This design was run with a modified .lib file in place of the original IHP SG13G2 PDK's. Gate delays, capacitances and power were changed (see the excerpt below), so these are not the results of the original IHP SG13G2. The PDK's .lef, .gds and wire RC files are unchanged.

$ cat config.mk
export PLATFORM = ihp-sg13g2
export DESIGN_NAME = hex_display_scanner
export DESIGN_NICKNAME = d
export VERILOG_FILES = /design/src/rtl/hex_display_scanner.sv
export SDC_FILE = /design/constraint.sdc
export NUM_CORES = 1
export LEC_CHECK = 0
export ABC_AREA = 1
export CAP_MARGIN = 25
export CORE_UTILIZATION = 60
export DETAILED_ROUTE_END_ITERATION = 10
export DONT_BUFFER_PORTS = 1
export GPL_TIMING_DRIVEN = 0
export LIB_FILES = /design/modified/sg13g2_stdcell_typ_1p20V_25C.lib
export PLACE_DENSITY = 0.79
export REMOVE_ABC_BUFFERS = 1
export SLEW_MARGIN = 20
export SYNTH_ARGS = -nofsm -noshare
export SYNTH_HDL_FRONTEND = slang
export SYNTH_SLANG_ARGS = --single-unit
$ cat constraint.sdc
create_clock -name clock -period 3.2 [get_ports clock]
set_input_delay 0.64 -clock clock [delete_from_list [all_inputs] [get_ports clock]]
set_output_delay 0.64 -clock clock [all_outputs]
set_load 0.005 [all_outputs]
$ cat src/rtl/hex_display_scanner.sv
// Scanned 8-digit common-anode hex display driver with change highlighting.
// Define HEXDISP_LZB_EN to blank leading-zero digits.
`timescale 1ns/1ps
module hex_display_scanner #(
    parameter int SCAN_DIV    = 50000,
    parameter int CHANGE_HOLD = 200
) (
    input  logic        clock,
    input  logic        reset,
    input  logic [31:0] hexValue,
    input  logic        valueValid,
    input  logic        freeze,
    output logic [6:0]  seg,
    output logic        dp,
    output logic [7:0]  digitEn,
    output logic        frameTick,
    output logic [31:0] shown
);

    localparam int PW = $clog2(SCAN_DIV);
    localparam logic [PW-1:0] LAST = PW'(SCAN_DIV - 1);
    localparam logic [15:0] HOLD = 16'(CHANGE_HOLD);

    logic [31:0]   r_shown;
    logic [7:0]    r_mask;
    logic [15:0]   r_hold;
    logic [PW-1:0] r_presc;
    logic [2:0]    r_idx;
    logic [6:0]    r_seg;
    logic          r_dp;
    logic [7:0]    r_en;
    logic          r_ft;

    logic       w_cap;
    logic       w_wrap;
    logic [7:0] w_diff;
    logic [3:0] w_nib;
    logic [6:0] w_seg;
    logic       w_blank;

    assign w_cap  = valueValid && !freeze;
    assign w_wrap = (r_presc == LAST);
    assign w_nib  = r_shown[{r_idx, 2'b00} +: 4];

    always_comb begin
        w_diff = '0;
        for (int i = 0; i < 8; i++)
            w_diff[i] = (hexValue[4*i +: 4] != r_shown[4*i +: 4]);
    end

    always_comb begin
        w_seg = 7'h7F;
        case (w_nib)
            4'h0: w_seg = 7'b1000000;
            4'h1: w_seg = 7'b1111001;
            4'h2: w_seg = 7'b0100100;
            4'h3: w_seg = 7'b0110000;
            4'h4: w_seg = 7'b0011001;
            4'h5: w_seg = 7'b0010010;
            4'h6: w_seg = 7'b0000010;
            4'h7: w_seg = 7'b1111000;
            4'h8: w_seg = 7'b0000000;
            4'h9: w_seg = 7'b0010000;
            4'hA: w_seg = 7'b0001000;
            4'hB: w_seg = 7'b0000011;
            4'hC: w_seg = 7'b1000110;
            4'hD: w_seg = 7'b0100001;
            4'hE: w_seg = 7'b0000110;
            default: w_seg = 7'b0001110;
        endcase
    end

`ifdef HEXDISP_LZB_EN
    logic [2:0] w_msd;

    always_comb begin
        w_msd = 3'd0;
        for (int i = 1; i < 8; i++)
            if (r_shown[4*i +: 4] != 4'h0)
                w_msd = 3'(i);
    end

    assign w_blank = (r_idx > w_msd);
`else
    assign w_blank = 1'b0;
`endif

    always_ff @(posedge clock) begin
        if (reset) begin
            r_shown <= '0;
            r_mask  <= '0;
            r_hold  <= '0;
            r_presc <= '0;
            r_idx   <= '0;
            r_seg   <= 7'h7F;
            r_dp    <= 1'b1;
            r_en    <= 8'hFF;
            r_ft    <= 1'b0;
        end else begin
            r_ft <= w_wrap && (r_idx == 3'd7);
            if (w_wrap) begin
                r_presc <= '0;
                r_idx   <= r_idx + 3'd1;
            end else begin
                r_presc <= r_presc + PW'(1);
            end

            if (w_cap)
                r_shown <= hexValue;

            // A changing capture reloads the hold even on a frame tick.
            if (w_cap && (w_diff != 8'h00)) begin
                r_mask <= w_diff;
                r_hold <= HOLD;
            end else if (r_ft && (r_hold != 16'd0)) begin
                r_hold <= r_hold - 16'd1;
                if (r_hold == 16'd1)
                    r_mask <= '0;
            end

            r_en  <= (r_presc == '0 || w_blank) ? 8'hFF : ~(8'h01 << r_idx);
            r_seg <= w_seg;
            r_dp  <= ~r_mask[r_idx] | w_blank;
        end
    end

    assign seg       = r_seg;
    assign dp        = r_dp;
    assign digitEn   = r_en;
    assign frameTick = r_ft;
    assign shown     = r_shown;

endmodule

$ cat ihp-sg13g2_excerpts/config.mk
# Some lines of ihp-sg13g2/config.mk
# The design's config.mk overrides what is set with ?=.
export DONT_USE_CELLS += \
sg13g2_lgcp_1 \
sg13g2_sighold \
sg13g2_slgcp_1 \
sg13g2_dfrbp_2
export MIN_ROUTING_LAYER    ?= Metal2
export MAX_ROUTING_LAYER    ?= Metal5
$ cat ihp-sg13g2_excerpts/tech.lef
# Some lines of ihp-sg13g2/lef/sg13g2_tech.lef
LAYER Metal1
  TYPE ROUTING ;
  DIRECTION HORIZONTAL ;
  PITCH 0.42 ;
  WIDTH 0.16 ;
END Metal1
LAYER Metal2
  TYPE ROUTING ;
  DIRECTION VERTICAL ;
  PITCH 0.48 ;
  WIDTH 0.20 ;
END Metal2
LAYER Metal3
  TYPE ROUTING ;
  DIRECTION HORIZONTAL ;
  PITCH 0.42 ;
  WIDTH 0.20 ;
END Metal3
LAYER Metal4
  TYPE ROUTING ;
  DIRECTION VERTICAL ;
  PITCH 0.48 ;
  WIDTH 0.20 ;
END Metal4
LAYER Metal5
  TYPE ROUTING ;
  DIRECTION HORIZONTAL ;
  PITCH 0.42 ;
  WIDTH 0.20 ;
END Metal5
# Some lines of ihp-sg13g2/lef/sg13g2_stdcell.lef
SITE CoreSite
  CLASS CORE ;
  SIZE 0.48 BY 3.78 ;
END CoreSite
$ cat ihp-sg13g2_excerpts/setRC.tcl
# Some lines of ihp-sg13g2/setRC.tcl
# kohm/um and pF/um, for estimates until the routed wires are extracted.
set_layer_rc -layer Metal2 -resistance 2.53519E-03 -capacitance 1.69121E-04
set_layer_rc -layer Metal3 -resistance 1.54329E-03 -capacitance 1.82832E-04
set_layer_rc -layer Metal4 -resistance 6.31424E-04 -capacitance 1.66454E-04
set_layer_rc -layer Metal5 -resistance 6.84051E-04 -capacitance 8.57431E-05
set_wire_rc -signal -resistance 2.07259E-03 -capacitance 1.73072E-04
set_wire_rc -clock -resistance 2.48603E-03 -capacitance 1.44812E-04
$ cat ihp-sg13g2_excerpts/modified/cells.lib
/* modified .lib: these are not the original PDK's values */
/* Excerpt of the modified library that the flow read. Cells: for some kinds of gate, the type with
   the most total area after synthesis of the first run. It also covers part of the worst setup path
   after layout of the first run. Some of that path's arcs have their delay table, with only the
   index points near the path's slews and loads. Further tables are examples, with their first few
   index points only. Everything else is left out. */
/* /design/modified/sg13g2_stdcell_typ_1p20V_25C.lib (modified) */
library (sg13g2_stdcell_typ_1p20V_25C) {
  delay_model : table_lookup;
  capacitive_load_unit (1,pf);
  leakage_power_unit : "1pW";
  time_unit : "1ns";
  voltage_unit : "1V";
  input_threshold_pct_fall : 50;
  input_threshold_pct_rise : 50;
  nom_voltage : 1.2;
  output_threshold_pct_fall : 50;
  output_threshold_pct_rise : 50;
  slew_lower_threshold_pct_fall : 20;
  slew_lower_threshold_pct_rise : 20;
  slew_upper_threshold_pct_fall : 80;
  slew_upper_threshold_pct_rise : 80;
  power_lut_template (POWER_7x7ds1) {
    variable_1 : input_transition_time;
    variable_2 : total_output_net_capacitance;
  }
  lu_table_template (TIMING_DELAY_7x7ds1) {
    variable_1 : input_net_transition;
    variable_2 : total_output_net_capacitance;
  }
  power_lut_template (passive_POWER_7x1ds1) {
    variable_1 : input_transition_time;
  }
  cell (sg13g2_a21o_1) {
    area : 12.7008;
    cell_leakage_power : 303.928;
    pin (X) {
      direction : "output";
      function : "((A1*A2)+B1)";
      max_capacitance : 0.3;
      timing () {
        related_pin : "A1";
        timing_sense : positive_unate;
        timing_type : combinational;
        cell_rise (TIMING_DELAY_7x7ds1) {
          index_1 ("0.0186, 0.0966");
          index_2 ("0.001, 0.0234");
          values ( \
            "0.0710765, 0.133285", \
            "0.102646, 0.164964" \
          );
        }
      }
    }
    pin (A1) {
      direction : "input";
      capacitance : 0.00328827;
      rise_capacitance : 0.00327908;
      fall_capacitance : 0.00329748;
    }
    pin (A2) {
      direction : "input";
      capacitance : 0.00339688;
      rise_capacitance : 0.00345018;
      fall_capacitance : 0.00334357;
    }
    pin (B1) {
      direction : "input";
      capacitance : 0.00318427;
      rise_capacitance : 0.00326211;
      fall_capacitance : 0.00310645;
    }
  }
  cell (sg13g2_buf_1) {
    area : 7.2576;
    cell_leakage_power : 236.078;
    pin (X) {
      direction : "output";
      function : "A";
      max_capacitance : 0.3;
      timing () {
        related_pin : "A";
        timing_sense : positive_unate;
        timing_type : combinational;
        cell_fall (TIMING_DELAY_7x7ds1) {
          index_1 ("0.0186, 0.0966, 0.174");
          index_2 ("0.001, 0.0234, 0.039, 0.0648, 0.108");
          values ( \
            "0.0353079, 0.072287, 0.0956586, 0.134113, 0.198418", \
            "0.0572725, 0.0952311, 0.118647, 0.157132, 0.221445", \
            "0.0706321, 0.109521, 0.13301, 0.171597, 0.235884" \
          );
        }
      }
    }
    pin (A) {
      direction : "input";
      capacitance : 0.00233129;
      rise_capacitance : 0.00236151;
      fall_capacitance : 0.00230107;
    }
  }
  cell (sg13g2_dfrbpq_1) {
    area : 48.9888;
    cell_leakage_power : 1245.66;
    pin (Q) {
      direction : "output";
      function : "IQ";
      max_capacitance : 0.3;
      timing () {
        related_pin : "CLK";
        timing_sense : non_unate;
        timing_type : rising_edge;
        cell_rise (TIMING_DELAY_7x7ds1) {
          index_1 ("0.0186, 0.0966");
          index_2 ("0.001, 0.0234");
          values ( \
            "0.143807, 0.203832", \
            "0.178372, 0.238926" \
          );
        }
      }
    }
    pin (CLK) {
      direction : "input";
      capacitance : 0.00296356;
      rise_capacitance : 0.0031772;
      fall_capacitance : 0.0027143;
      internal_power () {
        rise_power (passive_POWER_7x1ds1) {
          index_1 ("0.0186, 0.0966");
          values ( \
            "0.0152446, 0.0147115" \
          );
        }
      }
    }
    pin (D) {
      direction : "input";
      capacitance : 0.00151899;
      rise_capacitance : 0.0015082;
      fall_capacitance : 0.0015298;
    }
    pin (RESET_B) {
      direction : "input";
      capacitance : 0.00544273;
      rise_capacitance : 0.00545335;
      fall_capacitance : 0.00543387;
    }
    ff (IQ,IQN) {
      clear : "RESET_B'";
      clocked_on : "CLK";
      next_state : "D";
    }
  }
  cell (sg13g2_inv_1) {
    area : 5.4432;
    cell_leakage_power : 119.706;
    pin (Y) {
      direction : "output";
      function : "!(A)";
      max_capacitance : 0.3;
      timing () {
        related_pin : "A";
        timing_sense : negative_unate;
        timing_type : combinational;
        cell_rise (TIMING_DELAY_7x7ds1) {
          index_1 ("0.0186, 0.0966, 0.174, 0.3294");
          index_2 ("0.001, 0.0234, 0.039, 0.0648");
          values ( \
            "0.0203591, 0.0840479, 0.126856, 0.19752", \
            "0.0394351, 0.126105, 0.170619, 0.241511", \
            "0.0489647, 0.15942, 0.209125, 0.283093", \
            "0.0608355, 0.210956, 0.27365, 0.359668" \
          );
        }
        cell_fall (TIMING_DELAY_7x7ds1) {
          index_1 ("0.0186, 0.0966, 0.174, 0.3294");
          index_2 ("0.001, 0.0234, 0.039");
          values ( \
            "0.019685, 0.0714267, 0.105542", \
            "0.0392874, 0.116671, 0.153927", \
            "0.0499027, 0.150376, 0.19421", \
            "0.0633284, 0.200812, 0.257358" \
          );
        }
      }
      internal_power () {
        related_pin : "A";
        rise_power (POWER_7x7ds1) {
          index_1 ("0.0186, 0.0966");
          index_2 ("0.001, 0.0234, 0.039");
          values ( \
            "0.00182204, 0.00234304, 0.00233587", \
            "0.0018215, 0.00205302, 0.00214501" \
          );
        }
      }
    }
    pin (A) {
      direction : "input";
      capacitance : 0.00332624;
      rise_capacitance : 0.00338627;
      fall_capacitance : 0.00326622;
    }
  }
  cell (sg13g2_nand2_1) {
    area : 7.2576;
    cell_leakage_power : 221.8;
    pin (Y) {
      direction : "output";
      function : "!(A*B)";
      max_capacitance : 0.3;
      timing () {
        related_pin : "A";
        timing_sense : negative_unate;
        timing_type : combinational;
        cell_rise (TIMING_DELAY_7x7ds1) {
          index_1 ("0.0186, 0.0966, 0.174");
          index_2 ("0.001, 0.0234");
          values ( \
            "0.0140852, 0.0538534", \
            "0.0270975, 0.0802981", \
            "0.0335912, 0.101251" \
          );
        }
        cell_fall (TIMING_DELAY_7x7ds1) {
          index_1 ("0.0966, 0.174");
          index_2 ("0.0234, 0.039, 0.0648");
          values ( \
            "0.102671, 0.14271, 0.208062", \
            "0.124743, 0.167518, 0.233994" \
          );
        }
      }
      timing () {
        related_pin : "B";
        timing_sense : negative_unate;
        timing_type : combinational;
        cell_rise (TIMING_DELAY_7x7ds1) {
          index_1 ("0.0966, 0.174, 0.3294");
          index_2 ("0.0234, 0.039");
          values ( \
            "0.0827533, 0.110368", \
            "0.104222, 0.134821", \
            "0.137858, 0.176082" \
          );
        }
      }
      internal_power () {
        related_pin : "B";
        rise_power (POWER_7x7ds1) {
          index_1 ("0.0186, 0.0966, 0.174");
          index_2 ("0.001, 0.0234, 0.039");
          values ( \
            "0.00335676, 0.00361065, 0.00356818", \
            "0.00309425, 0.0033764, 0.00338534", \
            "0.00329445, 0.00327028, 0.00333414" \
          );
        }
      }
    }
    pin (A) {
      direction : "input";
      capacitance : 0.00375171;
      rise_capacitance : 0.00380593;
      fall_capacitance : 0.00369749;
    }
    pin (B) {
      direction : "input";
      capacitance : 0.00387156;
      rise_capacitance : 0.00402484;
      fall_capacitance : 0.00371826;
    }
  }
  cell (sg13g2_nand3_1) {
    area : 9.072;
    pin (Y) {
      direction : "output";
      function : "!(A*B*C)";
      max_capacitance : 0.3;
      timing () {
        related_pin : "A";
        timing_sense : negative_unate;
        timing_type : combinational;
        cell_fall (TIMING_DELAY_7x7ds1) {
          index_1 ("0.174, 0.3294");
          index_2 ("0.001, 0.0234, 0.039");
          values ( \
            "0.0530926, 0.156444, 0.21562", \
            "0.0670505, 0.192948, 0.257997" \
          );
        }
      }
    }
    pin (A) {
      direction : "input";
      capacitance : 0.0037437;
      rise_capacitance : 0.00379046;
      fall_capacitance : 0.00369694;
    }
    pin (B) {
      direction : "input";
      capacitance : 0.00391234;
      rise_capacitance : 0.00404938;
      fall_capacitance : 0.00377529;
    }
    pin (C) {
      direction : "input";
      capacitance : 0.00387292;
      rise_capacitance : 0.00403033;
      fall_capacitance : 0.00371552;
    }
  }
  cell (sg13g2_nor2_1) {
    area : 7.2576;
    cell_leakage_power : 126.873;
    pin (Y) {
      direction : "output";
      function : "!(A+B)";
      max_capacitance : 0.3;
      timing () {
        related_pin : "A";
        timing_sense : negative_unate;
        timing_type : combinational;
        cell_rise (TIMING_DELAY_7x7ds1) {
          index_1 ("0.0186, 0.0966");
          index_2 ("0.001, 0.0234");
          values ( \
            "0.0406895, 0.167729", \
            "0.0636423, 0.197919" \
          );
        }
      }
    }
    pin (A) {
      direction : "input";
      capacitance : 0.00374004;
      rise_capacitance : 0.00370498;
      fall_capacitance : 0.00377509;
    }
    pin (B) {
      direction : "input";
      capacitance : 0.00359044;
      rise_capacitance : 0.00368111;
      fall_capacitance : 0.00349977;
    }
  }
  cell (sg13g2_o21ai_1) {
    area : 9.072;
    cell_leakage_power : 248.214;
    pin (Y) {
      direction : "output";
      function : "!((A1+A2)*B1)";
      max_capacitance : 0.3;
      timing () {
        related_pin : "A1";
        timing_sense : negative_unate;
        timing_type : combinational;
        cell_rise (TIMING_DELAY_7x7ds1) {
          index_1 ("0.0186, 0.0966, 0.174");
          index_2 ("0.001, 0.0234");
          values ( \
            "0.0648363, 0.216918", \
            "0.0924879, 0.248351", \
            "0.110467, 0.275252" \
          );
        }
      }
    }
    pin (A1) {
      direction : "input";
      capacitance : 0.00343898;
      rise_capacitance : 0.00353346;
      fall_capacitance : 0.0033445;
    }
    pin (A2) {
      direction : "input";
      capacitance : 0.00340741;
      rise_capacitance : 0.00359809;
      fall_capacitance : 0.00321673;
    }
    pin (B1) {
      direction : "input";
      capacitance : 0.00327382;
      rise_capacitance : 0.00336561;
      fall_capacitance : 0.00318203;
    }
  }
  cell (sg13g2_tiehi) {
    area : 7.2576;
    cell_leakage_power : 159.101;
    pin (L_HI) {
      direction : "output";
      function : "1";
    }
  }
  cell (sg13g2_xnor2_1) {
    area : 14.5152;
    cell_leakage_power : 241.511;
    pin (Y) {
      direction : "output";
      function : "!(A^B)";
      max_capacitance : 0.3;
      timing () {
        related_pin : "A";
        timing_sense : non_unate;
        timing_type : combinational;
        cell_rise (TIMING_DELAY_7x7ds1) {
          index_1 ("0.0186, 0.0966, 0.174");
          index_2 ("0.001, 0.0234");
          values ( \
            "0.0478686, 0.164045", \
            "0.0721053, 0.192353", \
            "0.0871615, 0.216803" \
          );
        }
      }
    }
    pin (A) {
      direction : "input";
      capacitance : 0.00539692;
      rise_capacitance : 0.00542878;
      fall_capacitance : 0.00536506;
    }
    pin (B) {
      direction : "input";
      capacitance : 0.00488478;
      rise_capacitance : 0.00490523;
      fall_capacitance : 0.00486433;
    }
  }
}
The following results are with the modified .lib, not the original.
# --- Yosys cells after proc, flatten, opt, wreduce, memory -nomap -nowiden ---
# Memories as Yosys holds them, arrays and structs flattened. A register that Yosys moved wholly into a read port is not among the register bits.
# Cells that the tools add are included.
totals:
  regBits: 85
  latchBits: 0
  ramBits: 0
  romBits: 112
  output_inout_bits: 49
  n_memories: 1
memory_table:
  columns: ["memory", "words", "width", "read_ports", "rd_ports_with_merged_regs", "write_ports", "line", "text"]
  rows:
  - ["(no name shown)", 16, 7, 1, 1, 0, "53", "case (w_nib)"]
classes:
  addsub: 3
  n_mul: 0
  div: 0
  n_lt_le_gt_ge: 1
  eq_ne: 11
  shift: 2
  mux: 7
  n_bitwise: 2
  reduce_logical: 14
ops:
  columns: ["operator", "count"]
  rows:
  - ["8-bit two-way mux", 5]
  - ["4-bit != test", 8]
  - ["32-bit by 6-bit variable part select with 4-bit output", 1]
  - ["16-bit by 1-bit adder with 16-bit output, second input constant", 1]
  - ["16-bit by 1-bit == test with 1-bit output, second input constant", 1]
  - ["16-bit == test, second input constant", 1]
  - ["16-bit zero test", 1]
  - ["16-bit nonzero test", 1]
  - ["16-bit by 1-bit subtractor with 16-bit output, second input constant", 1]
  - ["8-bit NOT", 1]
  - ["8-bit nonzero test", 1]
  - ["1-bit by 3-bit << shifter with 8-bit output, first input constant", 1]
  - ["2-bit OR reduction", 3]
  - ["1-bit logical AND", 4]
  - ["3-bit by 4-bit < comparator with 1-bit output, second input constant", 1]
  - ["2-bit nonzero test", 2]
  - ["3-bit by 1-bit adder with 3-bit output, second input constant", 1]
  - ["1-bit binary-select mux with 3-bit select", 1]
  - ["3-bit == test, second input constant", 1]
  - ["2-bit AND reduction", 1]
  - ["1-bit zero test", 1]
  - ["1-bit two-way mux", 1]
  - ["1-bit NOT", 1]

# --- Depth between registers and ports, before layout ---
# Gate-level depths: netlist of the first run.
logic_depth:
  depth_word: 5
  mapped_depth: 15
  mapped_depth_nobuf: 15

# --- Least setup slack after synthesis of the first run ---
# No wires, ideal clock.
synth_path:
  path_type: "in2reg"
  from: "input hexValue[29]"
  to: "register r_hold[15]"
  setup_time_ps: 106
  t_arrival_ps: 1355
  required_time_ps: 3094
  setup_slack_ps: 1738
  stages: 11
  path_cell_list: "xnor2_1 -> nand2_1 -> nor2_1 -> nand2_1 -> nor3_1 -> nand2_1 -> nand2_1 -> nand2_1 -> inv_1 -> nand3_1 -> inv_1"
synth_between:
  elab_chain_cells: 4
synth_rtl:
  columns: ["element", "line", "text"]
  rows:
  - ["start, declared", "10", "input logic [31:0] hexValue,"]
  - ["4-bit != test", "48", "w_diff[i] = (hexValue[4*i +: 4] != r_shown[4*i +: 4]);"]
  - ["8-bit nonzero test", "112", "if (w_cap && (w_diff != 8'h00)) begin"]
  - ["1-bit logical AND", "112", null]
  - ["2-bit OR reduction (no source line)", null, null]
  - ["end signal, assigned", "116", "r_hold <= r_hold - 16'd1;"]
  - ["end, declared", "26", "logic [15:0] r_hold;"]
# No other way between the ends.
# A chain may end at the register's enable or synchronous reset.

# --- Final worst setup path of the first run ---
layout_path:
  from: "input freeze"
  to: "register r_hold[15]"
layout_between:
  elab_chain_cells: 4
layout_rtl:
  columns: ["element", "line", "text"]
  rows:
  - ["start, declared", "12", "input logic freeze,"]
  - ["1-bit zero test", "41", "assign w_cap = valueValid && !freeze;"]
  - ["1-bit logical AND", "41", null]
  - ["1-bit logical AND", "112", null]
  - ["2-bit OR reduction (no source line)", null, null]
# No other way between the ends.

# --- Cells and area after synthesis of the first run, for the excerpt's cell types ---
synth_cells_by_type:
  columns: ["lib_cell", "count", "total_area_um2"]
  rows:
  - ["dfrbpq_1", 92, 4507.0]
  - ["nand2_1", 140, 1016.1]
  - ["inv_1", 133, 723.9]
  - ["xnor2_1", 41, 595.1]
  - ["nand3_1", 61, 553.4]
  - ["o21ai_1", 34, 308.4]
  - ["a21o_1", 15, 190.5]
  - ["nor2_1", 16, 116.1]
  - ["buf_1", 15, 108.9]
  - ["tiehi", 1, 7.3]
  - ["other types (12)", 117, 1137.6]
  - ["all cells", 665, 9264.3]

# --- Slew, load and delay along the final worst setup path of the first run ---
# Extracted parasitics: loads include the wires, and delays are computed at the effective capacitance, not at the whole load.
layout_launch:
  path_type: "in2reg"
  input_arrival_ns: 0.6400
layout_path_arcs:
  columns: ["lib_cell", "pins", "edge_in_out", "input_wire_delay_ns", "in_slew_ns", "fanout", "load_cap_pF", "arc_delay_ns"]
  rows:
  - ["inv_1", "A -> Y", "rise -> fall", 0.0000, 0.0001, 1, 0.0048, 0.0227]
  - ["nand2_1", "A -> Y", "fall -> rise", 0.0000, 0.0170, 1, 0.0042, 0.0194]
  - ["buf_1", "A -> X", "rise -> rise", 0.0000, 0.0160, 4, 0.0291, 0.0868]
  - ["buf_1", "A -> X", "rise -> rise", 0.0001, 0.0834, 5, 0.0275, 0.1036]
  - ["buf_1", "A -> X", "rise -> rise", 0.0004, 0.0793, 8, 0.0494, 0.1430]
  - ["inv_1", "A -> Y", "rise -> fall", 0.0008, 0.1380, 1, 0.0034, 0.0545]
  - ["buf_1", "A -> X", "fall -> fall", 0.0000, 0.0370, 4, 0.0166, 0.0663]
  - ["buf_1", "A -> X", "fall -> fall", 0.0003, 0.0402, 8, 0.0502, 0.1177]
  - ["nand2_1", "B -> Y", "fall -> rise", 0.0018, 0.1073, 6, 0.0372, 0.1102]
  - ["nand2_1", "A -> Y", "rise -> fall", 0.0006, 0.1029, 6, 0.0351, 0.1343]
  - ["inv_1", "A -> Y", "fall -> rise", 0.0004, 0.1293, 8, 0.0457, 0.2051]
  - ["nand3_1", "A -> Y", "rise -> fall", 0.0004, 0.1945, 1, 0.0041, 0.0696]
  - ["inv_1", "A -> Y", "fall -> rise", 0.0000, 0.0530, 1, 0.0019, 0.0318]
layout_path_end:
  t_arrival_ns: 1.8097
  required_time_ns: 3.3062
  setup_slack_ns: 1.4965

The following results are with the modified .lib, not the original.
==> results.json, run 1 <==
{
  "die_area_um2": 25400,
  "max_slew_margin": 0.860,
  "firstDrtPassIters": 4,
  "vias": 4194,
  "violations": "fanout limit",
  "p_clk_frac": 0.277,
  "first_global_vias": 4216,
  "ys_seq_elements": 92,
  "clk_pin_slew_ps": 20,
  "power.density_nw_per_um2": 323,
  "setup_viol": 0,
  "hold_viol": 0,
  "crit_path_start_kind": "input pin",
  "coreArea_um2": 15000,
  "cts_hold_buf": 0,
  "tightest_slew_ps": 351,
  "syn_area_um2": 9260,
  "drc": 0,
  "fin_area_um2": 10400,
  "wl_metal2_um": 8960,
  "drt_wl_total_um": 16800,
  "drv_slew": 0,
  "cts_root_buf": "buf_4",
  "seq_power_share": 0.661,
  "setup_slack_ps": 1500,
  "cts_tree": "built",
  "syn_inst": 665,
  "total_power_mw": 3.38,
  "finalSetupTns_ps": 0,
  "portBuffers": 0,
  "ys_seq_area_frac": 0.486,
  "vias_per_cell": 5.30,
  "diodes": 0,
  "grt_pass1_wl_um": 27300,
  "hold_class": "register to register",
  "required_ps": 3310,
  "drv_fanout": 1,
  "cap_viol_max_count": 0,
  "switching_share": 0.127,
  "clockBufferDepth": 2,
  "drive_gt1_frac": 0.0379,
  "rsz0062_at_grt": "no",
  "die_x_um": 159,
  "dieHeight_um": 159,
  "drt_iter0_markers": 254,
  "grt_max_degree": 17,
  "antenna_found_initial": 0,
  "nWellTaps": 0,
  "area_growth_pct": 12.8,
  "grt-ovfl-total": 0,
  "finalCritPeriodShare": 0.532,
  "fin_crit_ps": 1700,
  "wl_metal3_um": 7320,
  "switchingPower_mw": 0.429,
  "cellLeakagePower_nw": 843,
  "yosysWarningCount": 1,
  "fin_nets": 826,
  "fillers": 750,
  "placed_cell_area_um2": 10000,
  "syn_area_per_cell_um2": 13.9,
  "cts-resized-gates": 0,
  "cts_setup_buffers": 0,
  "peakVddDrop_mv": 5.85,
  "dp_slack_ps": 1260,
  "grtUsageTotal": 0.0918,
  "clock_sinks": 92,
  "cts_buffers": 17,
  "metal4_length_um": 483,
  "ys_types": 22,
  "pwr-share-comb": 0.063,
  "ant_nets": 0,
  "finClkSkew_ps": 3.78,
  "endpoint_kind": "register",
  "std_cell_rows": 32,
  "start_util": 0.618,
  "htree_levels": 4,
  "place.gp.congestion": 0.526,
  "wl_per_cell_um": 21.2,
  "cp_max_fo": 8,
  "status": "complete, but fails checks",
  "io_pins": 85,
  "path_class": "input pin to register",
  "fmax_mhz": 587,
  "clock_latency_ps": 210,
  "p_int_mw": 2.95,
  "timing.hold.ws_ps": 259,
  "hpwl_um": 13600,
  "crit_arrival_ps": 1810
}
## synth_stat cells, drive strengths merged
cell type / n / area (um2)
nand2b: 63 / 572
nand4: 21 / 229
dfrbpq: 92 / 4510
a21o: 15 / 191
nand2: 142 / 1040
o21ai: 34 / 308
a21oi: 2 / 18.1
a221oi: 1 / 14.5
tiehi: 1 / 7.26
nor3: 5 / 45.4
xnor2: 41 / 595
nand3b: 5 / 63.5
buf: 15 / 109
nor2b: 2 / 18.1
inv: 140 / 782
nor2: 20 / 160
nand3: 61 / 553
nor4: 5 / 54.4
## power by group through the flow
stage	combinational (mW)	sequential, mW	clock (mW)
5_1_grt	0.234	2.24	0.990
4_1_cts	0.209	2.23	0.950
3_5_place_dp	0.208	2.25	0
3_3_place_gp	0.197	2.25	0
2_1_floorplan	0.175	2.23	0
6_report	0.212	2.23	0.934
## layout by cell type (no fill, tap or decap), drive strengths merged
cell type,n
inv,144
nand2,142
dfrbpq,92
tiehi,92
nand2b,63
nand3,61
buf,47
xnor2,41
o21ai,34
nand4,21
nor2,20
a21o,15
nor3,5
nand3b,5
nor4,5
a21oi,2
nor2b,2
a221oi,1
## state kept, by name, indices dropped and copies added (netlist names)
| name | flops |
|---|---|
| dp | 1 |
| shown | 32 |
| r_hold | 16 |
| r_idx | 3 |
| r_presc | 16 |
| seg | 7 |
| digitEn | 8 |
| r_mask | 8 |
| frameTick | 1 |
## critical path, stage by stage
cell and delay [ps]:
inv_1 20, nand2_1 20, buf_1 90, buf_1 100
buf_1 140, inv_1 50, buf_1 70, buf_1 120
nand2_1 110, nand2_1 130, inv_1 210, nand3_1 70
inv_1 30
## cells by family (layout without fill, tap and decap cells)
group                     count (synthesis)  after routing  synth area share
and+or+nand+nor                         324            324             0.295
buffers and inverters                   155            191            0.0962
DFF                                      92             92             0.486
AOI/OAI and AO/OA                        52             52            0.0574
xor gates and xnor gates                 41             41            0.0642
other                                     1             92          0.000783
## final timing paths
kind	startpoint	end	slack, ps	depth (start not counted)
worst max register to register	r_idx[0]	seg[2]	1860	12
worst max-delay path	freeze	r_hold[15]	1500	13
worst min-delay path	r_hold[15]	r_hold[15]	260	2
worst min register to register	r_hold[15]	r_hold[15]	260	2
## through the flow
stage,util,instances
after floorplan,-,741
after global placement,0.655,741
after detailed placement,0.670,771
after CTS,0.697,792
after global routing,0.697,792
final,0.697,792
## layer usage
layer / track usage / part of all wire / vias up
Metal1: - / - / 2285
Metal5: 0 / 0 / -
Metal3: 0.143 / 0.44 / 109
Metal2: 0.235 / 0.53 / 1800
Metal4: 0.000711 / 0.029 / 0
## area by class of cell
type / count / area, um2 / share of cell area
clock buffer: 17 / 392 / 0.0375
clock inverter: 4 / 21.8 / 0.00208
inverter: 140 / 782 / 0.0749
multi-input combinational: 417 / 3860 / 0.369
sequential: 92 / 4510 / 0.431
tie: 92 / 668 / 0.0639
timing repair buffer: 30 / 218 / 0.0208
Note: power is estimated with default switching activity, not from simulation.
==> inputs of run 2 (changes only) <==
--- a/config.mk
+++ b/config.mk
@@ -7,12 +7,12 @@
 export LEC_CHECK = 0
 export ABC_AREA = 1
 export CAP_MARGIN = 25
-export CORE_UTILIZATION = 60
+export CORE_UTILIZATION = 57
 export DETAILED_ROUTE_END_ITERATION = 10
 export DONT_BUFFER_PORTS = 1
 export GPL_TIMING_DRIVEN = 0
 export LIB_FILES = /design/modified/sg13g2_stdcell_typ_1p20V_25C.lib
-export PLACE_DENSITY = 0.79
+export PLACE_DENSITY = 0.78
 export REMOVE_ABC_BUFFERS = 1
 export SLEW_MARGIN = 20
 export SYNTH_ARGS = -nofsm -noshare
==> constraint.sdc (replaced) <==
create_clock -name clock -period 1.51 [get_ports clock]
set_input_delay 0.302 -clock clock [delete_from_list [all_inputs] [get_ports clock]]
set_output_delay 0.302 -clock clock [all_outputs]
set_load 0.005 [all_outputs]
The following results are with the modified .lib, not the original.
==> results.json, run 2 (synthesized netlist as in run 1, its figures left out) <==
{
  "portBuffers": 0,
  "final_cell_mix": "nand2_1 (140), inv_1 (135), dfrbpq_1 (92), tiehi (92), nand2b_1 (63)",
  "endpoint_kind": "register",
  "crit_arrival_ps": 1430,
  "setup_viol": 0,
  "std_cell_rows": 33,
  "wl_per_cell_um": 21.2,
  "finClkSkew_ps": 7.93,
  "diodes": 0,
  "placed_cell_area_um2": 10000,
  "finalCritPeriodShare": 0.870,
  "grt_max_degree": 17,
  "dieHeight_um": 162,
  "cp_cell_sequence": "inv_1 -> nand2_1 -> inv_2 -> buf_1 -> nand2_1 -> o21ai_1 -> inv_1 -> nand4_1 -> nand2_1 -> inv_1 -> nand2_1 -> inv_1 -> nand2_1 -> nand2_1 -> o21ai_1 -> nand2_1",
  "hold_class": "input pin to register",
  "cp.depth": 16,
  "die_x_um": 162,
  "wl_metal2_um": 8670,
  "clockBufferDepth": 2,
  "ant_nets": 0,
  "hold_viol": 0,
  "r2r_end": "seg[2]",
  "power.density_nw_per_um2": 687,
  "finalSetupTns_ps": 0,
  "whs_endpoint": "frameTick",
  "area_growth_pct": 12.6,
  "start_util": 0.584,
  "tightest_slew_ps": 343,
  "hp-start": "reset",
  "vias": 4228,
  "cts_root_buf": "buf_4",
  "max_slew_margin": 0.863,
  "nWellTaps": 0,
  "timing.hold.ws_ps": 141,
  "cpPeakStageDelay_ps": 170,
  "crit_buf_inv": 6,
  "clk_pin_slew_ps": 20,
  "first_global_vias": 4311,
  "dp_cells": 768,
  "drc": 0,
  "hold_depth": 1,
  "r2r-start": "r_idx[1]",
  "cp_max_fo": 8,
  "final_common_cell": "nand2_1",
  "fin_crit_ps": 1310,
  "ff2ff_path_depth": 16,
  "antenna_found_initial": 0,
  "path_class": "register to register",
  "cap_viol_max_count": 0,
  "io_pins": 85,
  "firstDrtPassIters": 4,
  "regToRegSetupSlack_ps": 200,
  "die_area_um2": 26400,
  "fin_area_um2": 10400,
  "hpwl_um": 13400,
  "cellLeakagePower_nw": 1000,
  "grtUsageTotal": 0.0896,
  "cts_buffers": 17,
  "violations": "fanout limit",
  "drt_iter0_markers": 256,
  "place.gp.congestion": 0.533,
  "cts_setup_buffers": 0,
  "fin_nets": 823,
  "vias_per_cell": 5.36,
  "metal4_length_um": 579,
  "drt_wl_total_um": 16700,
  "htree_levels": 4,
  "drive_gt1_frac": 0.0406,
  "instances_no_fill": 789,
  "cts_hold_buf": 0,
  "slowest_stage": "dfrbpq_1",
  "crit_top_cell": "nand2_1",
  "cts-resized-gates": 0,
  "crit_family": "buffers and inverters",
  "drv_fanout": 1,
  "cts_tree": "built",
  "status": "complete, but fails checks",
  "clock_latency_ps": 220,
  "fin_util": 0.657,
  "drv_slew": 0,
  "fmax_mhz": 761,
  "rsz0062_at_grt": "no",
  "largest_register_ffs": 32,
  "required_ps": 1630,
  "peakVddDrop_mv": 8.78,
  "grt-ovfl-total": 0,
  "clock_sinks": 92,
  "grt_pass1_wl_um": 27100,
  "crit_path_start_kind": "register",
  "coreArea_um2": 15900,
  "wl_metal3_um": 7470
}
[run 2: changes by cell type in the layout (fill, tap and decap cells not counted), sizes merged]
cell  previous run  this run
buf             47        44
[run 2: worst max path at each step]
| stage | startpoint | to | slack [ps] |
|---|---|---|---|
| after floorplan | freeze | r_hold[10] | -400 |
| after CTS | shown[21] | r_hold[15] | 140 |
| after detailed placement | freeze | r_hold[15] | 0.3 |
| after global routing | r_hold[4] | r_mask[7] | 30 |
| after global placement | freeze | r_hold[4] | -1030 |
| final | r_idx[1] | seg[2] | 200 |
[run 2: metrics by stage]
step	power (mW)	setup slack, ps
3_3_place_gp	5.18	-1030
2_1_floorplan	5.11	-404
5_1_grt	7.35	25.7
3_5_place_dp	5.20	0.313
4_1_cts	7.19	142
6_report	7.16	197
[run 2: layout make-up]
cell class                 instances  area, um2
fill                             818       5440
sequential                        92       4510
multi-input combinational        417       3860
inverter                         140        786
tie                               92        668
clock buffer                      17        392
timing repair buffer              27        196
clock inverter                     4       21.8
[run 2: report_power, final]
part	switching, mW	internal (mW)	total, mW
combinational	0.223	0.223	0.447
sequential	0.0649	4.66	4.73
clock	0.627	1.36	1.98
total	0.915	6.24	7.16
[run 2: per-layer routing]
layer	up-vias	GRT usage	share of wire
Metal1	2278	-	-
Metal2	1847	0.218	0.52
Metal3	101	0.146	0.45
Metal4	2	0.00278	0.035
Metal5	-	0	0.00024
==> inputs of run 3 (changes only) <==
--- a/config.mk
+++ b/config.mk
@@ -12,6 +12,7 @@
 export DONT_BUFFER_PORTS = 1
 export GPL_TIMING_DRIVEN = 0
 export LIB_FILES = /design/modified/sg13g2_stdcell_typ_1p20V_25C.lib
+export MAX_ROUTING_LAYER = Metal4
 export PLACE_DENSITY = 0.78
 export REMOVE_ABC_BUFFERS = 1
 export SLEW_MARGIN = 20
The following results are with the modified .lib, not the original.
==> results.json, run 3 (synthesized netlist as in run 1, its figures left out) <==
{
  "placed_cell_area_um2": 10000,
  "io_pins": 85,
  "crit_arrival_ps": 1430,
  "grt_max_degree": 17,
  "wl_per_cell_um": 21.2,
  "p_clk_frac": 0.278,
  "rsz0062_at_grt": "no",
  "hold_class": "input pin to register",
  "crit_top_cell": "nand2_1",
  "switching_share": 0.128,
  "clk_pin_slew_ps": 20,
  "drt_wl_total_um": 16700,
  "largest_register_ffs": 32,
  "regToRegSetupSlack_ps": 190,
  "firstDrtPassIters": 4,
  "hpwl_um": 13400,
  "crit_family": "buffers and inverters",
  "wl_metal3_um": 7470,
  "drc": 0,
  "wl_metal2_um": 8710,
  "fin_area_um2": 10400,
  "cap_viol_max_count": 0,
  "fin_nets": 823,
  "first_global_vias": 4331,
  "whs_endpoint": "frameTick",
  "diodes": 0,
  "tightest_slew_ps": 330,
  "hold_depth": 1,
  "r2r-start": "r_idx[1]",
  "cts_hold_buf": 0,
  "portBuffers": 0,
  "seq_power_share": 0.660,
  "endpoint_kind": "register",
  "pwr-share-comb": 0.062,
  "r2r_end": "seg[2]",
  "switchingPower_mw": 0.919,
  "metal4_length_um": 526,
  "fmax_mhz": 760,
  "violations": "fanout limit",
  "hold_viol": 0,
  "finalSetupTns_ps": 0,
  "p_int_mw": 6.24,
  "path_class": "register to register",
  "cts_buffers": 17,
  "die_x_um": 162,
  "finalCritPeriodShare": 0.871,
  "std_cell_rows": 33,
  "clock_sinks": 92,
  "crit_path_start_kind": "register",
  "cp_max_fo": 8,
  "power.density_nw_per_um2": 687,
  "coreArea_um2": 15900,
  "cellLeakagePower_nw": 1000,
  "die_area_um2": 26400,
  "clock_latency_ps": 220,
  "dieHeight_um": 162,
  "final_common_cell": "nand2_1",
  "grtUsageTotal": 0.124,
  "drive_gt1_frac": 0.0406,
  "drt_iter0_markers": 271,
  "cts_setup_buffers": 0,
  "drv_slew": 0,
  "highest_layer": "Metal4",
  "crit_buf_inv": 6,
  "fin_crit_ps": 1320,
  "htree_levels": 4,
  "nWellTaps": 0,
  "cp_cell_sequence": "inv_1 -> nand2_1 -> inv_2 -> buf_1 -> nand2_1 -> o21ai_1 -> inv_1 -> nand4_1 -> nand2_1 -> inv_1 -> nand2_1 -> inv_1 -> nand2_1 -> nand2_1 -> o21ai_1 -> nand2_1",
  "vias_per_cell": 5.39,
  "finClkSkew_ps": 4.60,
  "max_slew_margin": 0.868,
  "grt-ovfl-total": 0,
  "cts_tree": "built",
  "slowest_stage": "dfrbpq_1",
  "required_ps": 1620,
  "grt_pass1_wl_um": 27100,
  "peakVddDrop_mv": 8.81,
  "vias": 4250,
  "area_growth_pct": 12.6,
  "startpoint": "r_idx[1]",
  "drv_fanout": 1,
  "start_util": 0.584,
  "place.gp.congestion": 0.664,
  "cpPeakStageDelay_ps": 170,
  "ant_nets": 0,
  "ff2ff_path_depth": 16,
  "cts_root_buf": "buf_4",
  "hp-start": "reset",
  "cts-resized-gates": 0,
  "clockBufferDepth": 2,
  "antenna_found_initial": 0,
  "final_cell_mix": "nand2_1 (140), inv_1 (135), dfrbpq_1 (92), tiehi (92), nand2b_1 (63)",
  "status": "complete, but fails checks",
  "setup_viol": 0
}
-- run 3: worst max-delay path by stage --
stage,to,slack [ps],cells past startpoint
2_1_floorplan,r_hold[10],-400,8
3_3_place_gp,r_hold[4],-1030,8
3_5_place_dp,r_hold[15],0.3,11
5_1_grt,r_mask[7],30,16
6_report,seg[2],190,16
4_1_cts,r_hold[15],140,11
-- run 3: power groups by stage --
| stage | logic, mW | registers, mW | clock network [mW] |
|---|---|---|---|
| after floorplan | 0.371 | 4.73 | 0 |
| after global placement | 0.417 | 4.76 | 0 |
| after detailed placement | 0.438 | 4.76 | 0 |
| after CTS | 0.440 | 4.73 | 2.01 |
| after global routing | 0.493 | 4.74 | 2.12 |
| final | 0.447 | 4.73 | 1.99 |
-- run 3: layer usage --
| layer | GRT usage | vias up |
|---|---|---|
| Metal3 | 0.145 | 109 |
| Metal2 | 0.219 | 1860 |
| Metal1 | - | 2281 |
| Metal5 | - | - |
| Metal4 | 0.00260 | 0 |
-- run 3: through the flow --
| step | power [mW] | worst slack (ps) | utilization | hold slack (ps) | std cells |
|---|---|---|---|---|---|
| 3_5_place_dp | 5.20 | 0.313 | 0.631 | 253 | 768 |
| 4_1_cts | 7.19 | 142 | 0.657 | 133 | 789 |
| 5_1_grt | 7.35 | 26.2 | 0.657 | 119 | 789 |
| 6_report | 7.16 | 194 | 0.657 | 141 | 789 |
| 3_3_place_gp | 5.18 | -1030 | 0.619 | 250 | 741 |
| 2_1_floorplan | 5.11 | -404 | - | 237 | 741 |
-- run 3: final cells by class --
cell class	count	area (um2)
Sequential cell	92	4510
Clock buffer	17	392
Inverter	140	786
Timing Repair Buffer	27	196
Fill cell	818	5440
Tie cell	92	668
Clock inverter	4	21.8
Multi-Input combinational cell	417	3860
